`src/rtl/writeback_retire_unit.sv`:
```
// Writeback/retire stage: registered regfile write port, bypass hold, stats.
// Optional macro WB_OVERFLOW_TRAP_EN redirects overflowing writes to STATUS_REG.
module writeback_retire_unit #(
    parameter int unsigned STATUS_REG  = 30,
    parameter int unsigned COUNT_WIDTH = 32
) (
    input  logic                   clock,
    input  logic                   reset,
    input  logic [31:0]            write_instruction,
    input  logic [31:0]            write_input_a,
    input  logic [31:0]            write_input_b,
    input  logic [4:0]             write_regfile_write_address,
    input  logic                   write_refile_write_en,
    input  logic                   write_ram_to_register_en,
    input  logic                   write_overflow,
    input  logic                   stall,
    input  logic                   clear_status,
    output logic                   regfile_write_en,
    output logic [4:0]             regfile_write_address,
    output logic [31:0]            regfile_write_data,
    output logic                   hold_valid,
    output logic [4:0]             hold_address,
    output logic [31:0]            hold_data,
    output logic                   sticky_overflow,
    output logic [COUNT_WIDTH-1:0] retired_count,
    output logic [COUNT_WIDTH-1:0] overflow_count
);

    localparam logic [4:0] STATUS_ADDR = 5'(STATUS_REG);

    logic                   retire;
    logic                   ovf_retire;
    logic [31:0]            sel_data;
    logic                   en_d, en_q;
    logic [4:0]             addr_d, addr_q;
    logic [31:0]            data_d, data_q;
    logic                   hvalid_q;
    logic [4:0]             haddr_q;
    logic [31:0]            hdata_q;
    logic                   sticky_q;
    logic [COUNT_WIDTH-1:0] ret_q, ovf_q;

    assign retire     = !stall && (write_instruction != 32'h0);
    assign ovf_retire = retire && write_overflow;
    assign sel_data   = write_ram_to_register_en ? write_input_b : write_input_a;

`ifdef WB_OVERFLOW_TRAP_EN
    logic        redirect;
    logic [4:0]  opcode;
    logic [4:0]  aluop;
    logic [31:0] exc_code;

    assign redirect = retire && write_refile_write_en && write_overflow;
    assign opcode   = write_instruction[31:27];
    assign aluop    = write_instruction[6:2];

    // Exception code identifying which arithmetic op overflowed
    always_comb begin
        exc_code = 32'd0;
        unique case (1'b1)
            (opcode == 5'b00000) && (aluop == 5'b00000): exc_code = 32'd1;
            (opcode == 5'b00101):                        exc_code = 32'd2;
            (opcode == 5'b00000) && (aluop == 5'b00001): exc_code = 32'd3;
            default:                                     exc_code = 32'd0;
        endcase
    end
`else
    logic redirect;
    logic unused_status;

    assign redirect      = 1'b0;
    assign unused_status = ^STATUS_ADDR;
`endif

    // Next write-port contents: nothing unless retiring, r0 never enabled
    always_comb begin
        en_d   = 1'b0;
        addr_d = 5'd0;
        data_d = 32'd0;
        if (retire) begin
`ifdef WB_OVERFLOW_TRAP_EN
            addr_d = redirect ? STATUS_ADDR : write_regfile_write_address;
            data_d = redirect ? exc_code : sel_data;
`else
            addr_d = write_regfile_write_address;
            data_d = sel_data;
`endif
            en_d   = write_refile_write_en && (addr_d != 5'd0);
        end
    end

    // Write port, bypass hold, sticky flag and saturating counters
    always_ff @(posedge clock) begin
        if (reset) begin
            en_q     <= 1'b0;
            addr_q   <= 5'd0;
            data_q   <= 32'd0;
            hvalid_q <= 1'b0;
            haddr_q  <= 5'd0;
            hdata_q  <= 32'd0;
            sticky_q <= 1'b0;
            ret_q    <= '0;
            ovf_q    <= '0;
        end else begin
            en_q     <= en_d;
            addr_q   <= addr_d;
            data_q   <= data_d;
            hvalid_q <= en_q;
            haddr_q  <= addr_q;
            hdata_q  <= data_q;
            if (ovf_retire) begin
                sticky_q <= 1'b1;
            end else if (clear_status) begin
                sticky_q <= 1'b0;
            end
            if (retire && !(&ret_q)) begin
                ret_q <= ret_q + 1'b1;
            end
            if (ovf_retire && !(&ovf_q)) begin
                ovf_q <= ovf_q + 1'b1;
            end
        end
    end

    assign regfile_write_en      = en_q;
    assign regfile_write_address = addr_q;
    assign regfile_write_data    = data_q;
    assign hold_valid            = hvalid_q;
    assign hold_address          = haddr_q;
    assign hold_data             = hdata_q;
    assign sticky_overflow       = sticky_q;
    assign retired_count         = ret_q;
    assign overflow_count        = ovf_q;

endmodule

```
`config.mk`:
```
export PLATFORM = asap7
export DESIGN_NAME = writeback_retire_unit
export DESIGN_NICKNAME = d
export VERILOG_FILES = /design/src/rtl/writeback_retire_unit.sv
export SDC_FILE = /design/constraint.sdc
export NUM_CORES = 1
export LEC_CHECK = 0
export BUFFER_PORTS_ARGS = -buffer_cell BUFx2_ASAP7_75t_R
export CORE_MARGIN = 1
export CORE_UTILIZATION = 51
export CORNER = BC
export DETAILED_ROUTE_END_ITERATION = 8
export PLACE_DENSITY_LB_ADDON = 0.25
export SLEW_MARGIN = 20
export SYNTH_ARGS = -nofsm -noshare
export SYNTH_HDL_FRONTEND = slang
export SYNTH_SLANG_ARGS = --single-unit
```
`constraint.sdc`:
```
# times in ps, capacitances in fF
create_clock -name clock -period 261 [get_ports clock]
set_input_delay 26.1 -clock clock [delete_from_list [all_inputs] [get_ports clock]]
set_output_delay 26.1 -clock clock [all_outputs]
set_load 1 [all_outputs]
```
# Word-level counts from Yosys, hierarchy flattened
# Index checks and enable logic that the tools add are counted.
# Widths: inputs -> output; s select.
[word_totals]
input_bits = 108
reg_bits = 141
output_inout_bits = 141
elab_cells = 29
[op_classes]
bitwise = 1
n_addsub = 2
mux = 3
n_reduce_logical = 14
[ops]
columns = ["op", "count"]
rows = [
  ["$add 32x1->32 const B", 2],
  ["$reduce_and 32->1", 2],
  ["$mux 32", 1],
  ["$reduce_bool 32->1", 1],
  ["$logic_and 1x1->1", 5],
  ["$reduce_bool 5->1", 1],
  ["$logic_not 1->1", 3],
  ["$mux 1", 2],
  ["$reduce_bool 2->1", 1],
  ["$reduce_or 2->1", 1],
  ["$not 1->1", 1],
]

# Longest topological paths before layout
# Gate-level depths: netlist of run 1.
[depth]
ltp_word = 4
ltp_mapped = 8
ltp_nobuf = 6

# Worst setup path before layout of run 1
# Ideal clock, no wire load.
[synth_timing]
kind = "reg-to-reg"
from = "register ret_q[3], in the netlist retired_count[3]"
to = "register ret_q[29], in the netlist retired_count[29]"
path_buffers = 1
path_stages_with_launch = 8
required_time_ps = 245.9
setup_time_ps = 15.1
synth_period_minus_slack_ps = 244.6
slack_ps = 16.4
arrival_time_ps = 229.5
cell_sequence = "DFFHQNx1 -> OR5x1 -> OR5x1 -> BUFx6f -> OR3x1 -> OR4x1 -> OR3x1 -> AOI21x1"
[synth_between]
elab_chain_len = 3
elab_cells_between_ends = 4
cone_classes = "1 x add/sub; 3 x reduce/logical"
[synth_rtl]
columns = ["item", "line_no", "source"]
rows = [
  ["start: declaration", "41", "logic [COUNT_WIDTH-1:0] ret_q, ovf_q;"],
  ["start signal: assignment", "117", "ret_q <= ret_q + 1'b1;"],
  ["branches (longest 3 deep; another with $add 32x1->32)", "-", ""],
]
# Several ways; the timed one is not identified.
# A chain may end at the register's enable or synchronous reset.

# Final worst setup path of run 1
[layout_timing]
from = "register ovf_q[4], in the netlist overflow_count[4]"
to = "register ovf_q[26], in the netlist overflow_count[26]"
[layout_between]
elab_chain_len = 3
elab_cells_between_ends = 4
cone_classes = "1 x add/sub; 3 x reduce/logical"
[layout_rtl]
columns = ["item", "line_no", "source"]
rows = [
  ["start: declaration", "41", ""],
  ["start signal: assignment", "120", "ovf_q <= ovf_q + 1'b1;"],
  ["branches (longest 3 deep; another with $add 32x1->32)", "-", ""],
]
# Several ways; the timed one is not identified.

==> flow_metrics.py, run 1 <==
metrics = {
    "global_routing": {
        "grt_max_degree": 59,
        "grtUsageTotal_pct": 11.7,
        "grt_pass1_vias": 7264,
        "grt_overflow": 0,
        "grt_pass1_wl_um": 3470,
    },
    "yosys": {
        "netlist.area_leader.share_pct": 46.1,
        "synth.cell_area_um2": 89.1,
        "ys.flop_type": "DFFHQNx1",
        "yosys-top-cells-area": "DFFHQNx1 (46%), AND2x2 (7.3%), INVx1 (7.2%)",
        "yosysMostFrequentCell": "INVx1",
        "yosysWarnings": 1,
        "syn_area_per_cell_um2": 0.125,
        "netlist.top_cell.by_area": "DFFHQNx1",
        "synth_common_cells": "INVx1 (146), DFFHQNx1 (141), AND2x2 (74)",
        "ys_types": 30,
        "synth_seq_area_share_pct": 46.1,
        "synth_nets": 822,
        "ys_ff_latch": 141,
        "syn_inst": 714,
        "ys_async_sr_fraction_pct": 0,
    },
    "pwr": {
        "p_per_area_nw_per_um2": 15900,
        "p_sw_share_pct": 22.6,
        "internal-power_uw": 1530,
        "pwr-share-seq_pct": 42.9,
        "p_comb_share_pct": 10.1,
        "ir_worst_vdd_v": 0.00649,
        "p_switching_uw": 446,
        "p_clk_share_pct": 47.0,
        "p_leak_uw": 0.0788,
    },
    "sta": {
        "drv_slew": 0,
        "hold_violations": 1,
        "setup_viol": 0,
        "max_slew_margin_pct": 49.3,
        "hold_ws_ps": -0.653,
        "fin_crit_ps": 243,
        "finalWorstSetupSlack_ps": 17.7,
        "period_share_pct": 93.2,
        "finClkSkew_ps": 4.13,
        "rsz0062_at_grt": "false",
        "fmax_mhz": 4110,
        "tightest_slew_ps": 162,
        "finalSetupTns_ps": 0,
    },
    "floorplan": {
        "die_w_um": 15.2,
        "die_height_um": 15.2,
        "dieArea_um2": 232,
        "start_util_pct": 52.2,
        "io-pin-count": 249,
        "fp-row-count": 48,
        "core_um2": 171,
    },
    "routing": {
        "drt_iter0_markers": 145,
        "num_vias": 7527,
        "ant_nets": 0,
        "via_per_inst": 6.29,
        "route.detailed.drc": 0,
        "wl_um": 2210,
        "dr.pass1.iters": 3,
        "wl_per_cell_um": 1.85,
    },
    "finish": {
        "finalNetCount": 1195,
        "synthToLayoutAreaGrowth_pct": 39.3,
        "num-fill-cells": 801,
        "fin_util_pct": 72.7,
        "layout-drive-gt1-share_pct": 49.6,
        "n_antenna_cell": 0,
    },
    "critical_path": {
        "crit_buf_inv": 0,
        "crit_fanout": 9,
        "required_ps": 314,
        "arrival_ps": 296,
        "critical_path.top_delay_family": "simple AND/OR/NAND/NOR gates",
        "cpPeakStageDelay_ps": 44,
        "end_kind": "flip-flop",
        "cp_cell_sequence": "OR5x1 -> OR4x1 -> OR3x2 -> AND3x1 -> NAND2x1 -> AND3x1",
        "worst_setup_path_start_kind": "flip-flop",
        "cpMostUsedCell": "AND3x1",
        "critPathSlowestCell": "DFFHQNx1",
        "crit_type": "reg -> reg",
    },
    "clocking": {
        "clock-sinks": 141,
        "cts_root_buf": "BUFx4",
        "hold_buffers": 107,
        "cts_buffer_depth": 2,
        "clock_latency_ps": 62,
        "cts_tree": "built",
        "cts-buffers-inserted": 17,
        "cts_setup_buffers": 0,
        "htreeDepth": 4,
        "cts_resized": 0,
        "path_clk_slew_ps": 12,
    },
    "status": {
        "violations": "negative hold slack",
        "status": "finished, violations left",
    },
    "job": {
        "maxCapViolCount": 0,
    },
    "place": {
        "dp_slack_ps": 15.5,
        "gp_congestion": 0.584,
        "hpwlAfterDp_um": 1540,
        "io_buffer_count": 248,
    },
    "min_path": {
        "min_path_type": "in -> reg",
    },
}
[per-stage QoR]
step | area (um2) | hold WS [ps] | total power (uW) | std cells
2_1_floorplan | 89.1 | 25.6 | 964 | 714
3_3_place_gp | 110 | 36.3 | 1030 | 1053
3_5_place_dp | 110 | 36.6 | 1030 | 1053
4_1_cts | 124 | 0.198 | 1980 | 1192
5_1_grt | 124 | 0.0145 | 2010 | 1196
6_report | 124 | -0.653 | 1970 | 1196
[final cells by class]
| cell class | count | area [um2] | area share, % |
|---|---|---|---|
| timing repair buffer | 385 | 28.6 | 23.0 |
| multi-input combinational | 396 | 39.1 | 31.5 |
| inverter | 146 | 6.39 | 5.15 |
| clock buffer | 24 | 5.13 | 4.14 |
| tap | 96 | 2.80 | 2.26 |
| sequential | 141 | 41.1 | 33.1 |
| clock inverter | 8 | 0.962 | 0.775 |
[power groups by stage]
stage	combinational (uW)	sequential, uW	clock [uW]
5_1_grt	208	847	959
2_1_floorplan	92.6	872	0
6_report	200	847	927
4_1_cts	195	847	933
3_5_place_dp	155	872	0
3_3_place_gp	154	872	0
[cell usage in the layout (no fill, tap or decap), types with 2 or more instances in the layout]
cell,count
AOI21x1,9
AND2x2,74
NOR2x1,60
BUFx24,2
XNOR2x2,3
BUFx12,3
AOI221x1,3
NOR3x1,3
BUFx2,360
AND3x1,24
OR2x2,15
OR3x1,19
OR4x1,39
BUFx3,24
AND5x1,2
INVx3,3
OA21x2,10
INVx1,146
BUFx6f,2
OR3x2,4
OR5x1,10
INVx5,3
OR3x4,2
AND4x1,8
NAND2x1,8
OA211x2,19
OAI21x1,21
BUFx10,16
DFFHQNx1,141
AOI211x1,9
AO21x1,50
[cell families after synthesis]
group / after synthesis / share of synthesized area, %
AOI/OAI and AO/OA: 122 / 15.1
xor gates and xnor gates: 3 / 0.540
buffers and inverters: 177 / 9.93
DFF: 141 / 46.1
and+or+nand+nor: 271 / 28.3
[metal layers]
metal  wire [um]  vias up  global-route usage (%)
M2           729     3783                    22.7
M6             0        0                       0
M4           366      128                    8.38
M5            81        0                    3.18
M3          1030      551                    23.0
M1             -     3065                       -
M7             0        -                       0
[state kept, by name, summed over array words and instances (netlist names)]
name / flops
regfile_write_data: 32
hold_valid: 1
regfile_write_address: 5
retired_count: 32
hold_address: 5
sticky_overflow: 1
regfile_write_en: 1
overflow_count: 32
hold_data: 32
[tightest hold or removal path, delay by kind of cell]
| family | cells | cell delay, ps |
|---|---|---|
| compound gates | 1 | 12 |
| buf+inv | 2 | 32 |
[path summary, 6_finish.rpt]
path	from	endpoint	slack (ps)	depth (start not counted)
max	overflow_count[4]$_SDFFE_PP0P_	overflow_count[26]$_SDFFE_PP0P_	18	6
min	reset	overflow_count[19]$_SDFFE_PP0P_	-0.7	3
max reg2reg	overflow_count[4]$_SDFFE_PP0P_	overflow_count[26]$_SDFFE_PP0P_	18	6
min reg2reg	regfile_write_data[25]$_SDFF_PP0_	hold_data[25]$_SDFF_PP0_	34	1
Power figures use the tool's default switching activity.
==> inputs of run 2 (changes only) <==
- CORE_UTILIZATION: 51 -> 45
==> run 2 against run 1 <==
Against the previous run:
- the run now ends clean
- die area rose by 12%
- critical path depth unchanged
- cell area is 0.11% higher
- hold slack improved by 3.6 ps
- combinational power hardly changed
- first-iteration DRC count down 39%
- count of clock-buffer cells in the layout is 5 lower
- worst setup slack got worse by 0.086 ps
- critical endpoint is now retired_count[29]$_SDFFE_PP0P_
- largest power group is now registers
==> flow_metrics.py, run 2 (synthesis gave the netlist of run 1 again) <==
metrics = {
    "status": {
        "status": "complete, no violations",
    },
    "sta": {
        "fin_crit_ps": 243,
        "period_share_pct": 93.3,
        "finClkSkew_ps": 5.00,
        "rsz0062_at_grt": "false",
        "finalWorstSetupSlack_ps": 17.6,
        "drv_slew": 0,
        "finalSetupTns_ps": 0,
        "setup_viol": 0,
        "max_slew_margin_pct": 67.3,
        "fmax_mhz": 4110,
        "tightest_slew_ps": 105,
        "hold_violations": 0,
    },
    "routing": {
        "drt_iter0_markers": 89,
        "dr.pass1.iters": 4,
        "wl_um": 2180,
        "num_vias": 7395,
        "wl_m2_um": 778,
        "via_per_inst": 6.13,
        "route.detailed.drc": 0,
        "wl_m3_um": 975,
        "wl_per_cell_um": 1.81,
        "routed-wl-m4_um": 338,
        "ant_nets": 0,
    },
    "floorplan": {
        "io-pin-count": 249,
        "die_height_um": 16.1,
        "fp-row-count": 51,
        "die_w_um": 16.1,
        "core_um2": 193,
        "dieArea_um2": 258,
        "start_util_pct": 46.1,
    },
    "critical_path": {
        "rr_worst_depth": 6,
        "critPathSlowestCell": "DFFHQNx1",
        "arrival_ps": 294,
        "critical_path.top_delay_family": "simple AND/OR/NAND/NOR gates",
        "worstReg2RegEnd": "retired_count[29]$_SDFFE_PP0P_",
        "crit_fanout": 5,
        "required_ps": 312,
        "cp.depth": 6,
        "worst_setup_path_start_kind": "flip-flop",
        "cp_cell_sequence": "OR5x1 -> OR5x1 -> OR3x1 -> OR4x1 -> OR3x1 -> AOI21x1",
        "cpPeakStageDelay_ps": 48,
        "ff2ff_setup_slack_ps": 18,
        "crit_type": "reg -> reg",
        "r2r-start": "retired_count[3]$_SDFFE_PP0P_",
        "crit_buf_inv": 0,
        "endpoint": "retired_count[29]$_SDFFE_PP0P_",
        "startpoint": "retired_count[3]$_SDFFE_PP0P_",
        "end_kind": "flip-flop",
    },
    "place": {
        "dp_slack_ps": 16.5,
        "gp_congestion": 0.558,
        "hpwlAfterDp_um": 1550,
        "io_buffer_count": 248,
    },
    "min_path": {
        "min_path_type": "in -> reg",
    },
    "global_routing": {
        "grtUsageTotal_pct": 10.2,
        "grt_max_degree": 59,
        "grt_pass1_vias": 7168,
        "grt_overflow": 0,
        "grt_pass1_wl_um": 3430,
    },
    "pwr": {
        "p_leak_uw": 0.0786,
        "ir_worst_vdd_v": 0.00756,
        "p_per_area_nw_per_um2": 15200,
    },
    "clocking": {
        "cts_tree": "built",
        "path_clk_slew_ps": 14,
        "cts-buffers-inserted": 17,
        "htreeDepth": 4,
        "clock-sinks": 141,
        "clock_latency_ps": 62,
        "cts_root_buf": "BUFx4",
        "cts_buffer_depth": 2,
    },
    "finish": {
        "final_common_cell": "BUFx2",
        "layout-drive-gt1-share_pct": 49.8,
        "finalNetCount": 1200,
        "num-fill-cells": 957,
        "synthToLayoutAreaGrowth_pct": 39.4,
        "most-common-layout-cells": "BUFx2 (364), INVx1 (146), DFFHQNx1 (141), AND2x2 (74), NOR2x1 (60)",
        "n_antenna_cell": 0,
    },
    "job": {
        "maxCapViolCount": 0,
    },
}
run 2: report_power, final:
| group | internal [uW] | total (uW) | switching [uW] | leakage (uW) |
|---|---|---|---|---|
| logic | 117 | 199 | 81.6 | 0.0506 |
| registers | 836 | 847 | 10.7 | 0.0231 |
| clock network | 474 | 847 | 374 | 0.00488 |
| total | 1430 | 1890 | 466 | 0.0786 |
run 2: worst reg2reg max path, delay by kind of cell (launching register included):
kind / cells / stage delay (ps)
and+or+nand+nor: 5 / 175
DFF: 1 / 48
AOI/OAI and AO/OA: 1 / 10
run 2: per-stage QoR:
| step | instance area [um2] | hold slack (ps) | util (%) | std cells | power (uW) |
|---|---|---|---|---|---|
| floorplan | 89.1 | 25.6 | - | 714 | 964 |
| global placement | 110 | 36.4 | 56.9 | 1059 | 1030 |
| detailed placement | 110 | 36.6 | 56.9 | 1059 | 1030 |
| CTS | 124 | 0.468 | 64.3 | 1206 | 1900 |
| global route | 124 | 0.357 | 64.3 | 1206 | 1930 |
| finish | 124 | 2.93 | 64.3 | 1206 | 1890 |
run 2: per-layer routing:
metal  share of wire, %  track usage, %  vias to the layer above
M7                    0               0                        -
M6                    0               0                        0
M5                  3.9            2.99                        0
M4                   16            7.27                      114
M3                   45            19.1                      507
M2                   36            20.9                     3700
M1                    -               -                     3074
run 2: area by class of cell:
type	instances	area, um2	area share (%)
Clock inverter	12	1.65	1.33
Timing Repair Buffer	390	28.9	23.3
Inverter	146	6.39	5.14
Clock buffer	19	4.04	3.25
Multi-Input combinational cell	396	39.1	31.5
Sequential cell	141	41.1	33.1
Tap cell	102	2.97	2.39
run 2: what timing repair did:
item,4_1_cts,5_1_grt
hold buffers,116,0
setup buffers,0,0
gates resized for setup,0,0
hold endpoints to repair,40,0
run 2: worst min path at each step:
stage               cells past startpoint                               from                                  end  slack [ps]
floorplan                               1              write_refile_write_en          regfile_write_en$_SDFF_PP0_          26
global route                            4     write_regfile_write_address[3]  regfile_write_address[3]$_SDFF_PP0_         0.4
CTS                                     4     write_regfile_write_address[2]  regfile_write_address[2]$_SDFF_PP0_         0.5
detailed placement                      1  regfile_write_data[20]$_SDFF_PP0_             hold_data[20]$_SDFF_PP0_          37
global placement                        1  regfile_write_data[21]$_SDFF_PP0_             hold_data[21]$_SDFF_PP0_          36
finish                                  4     write_regfile_write_address[3]  regfile_write_address[3]$_SDFF_PP0_           3
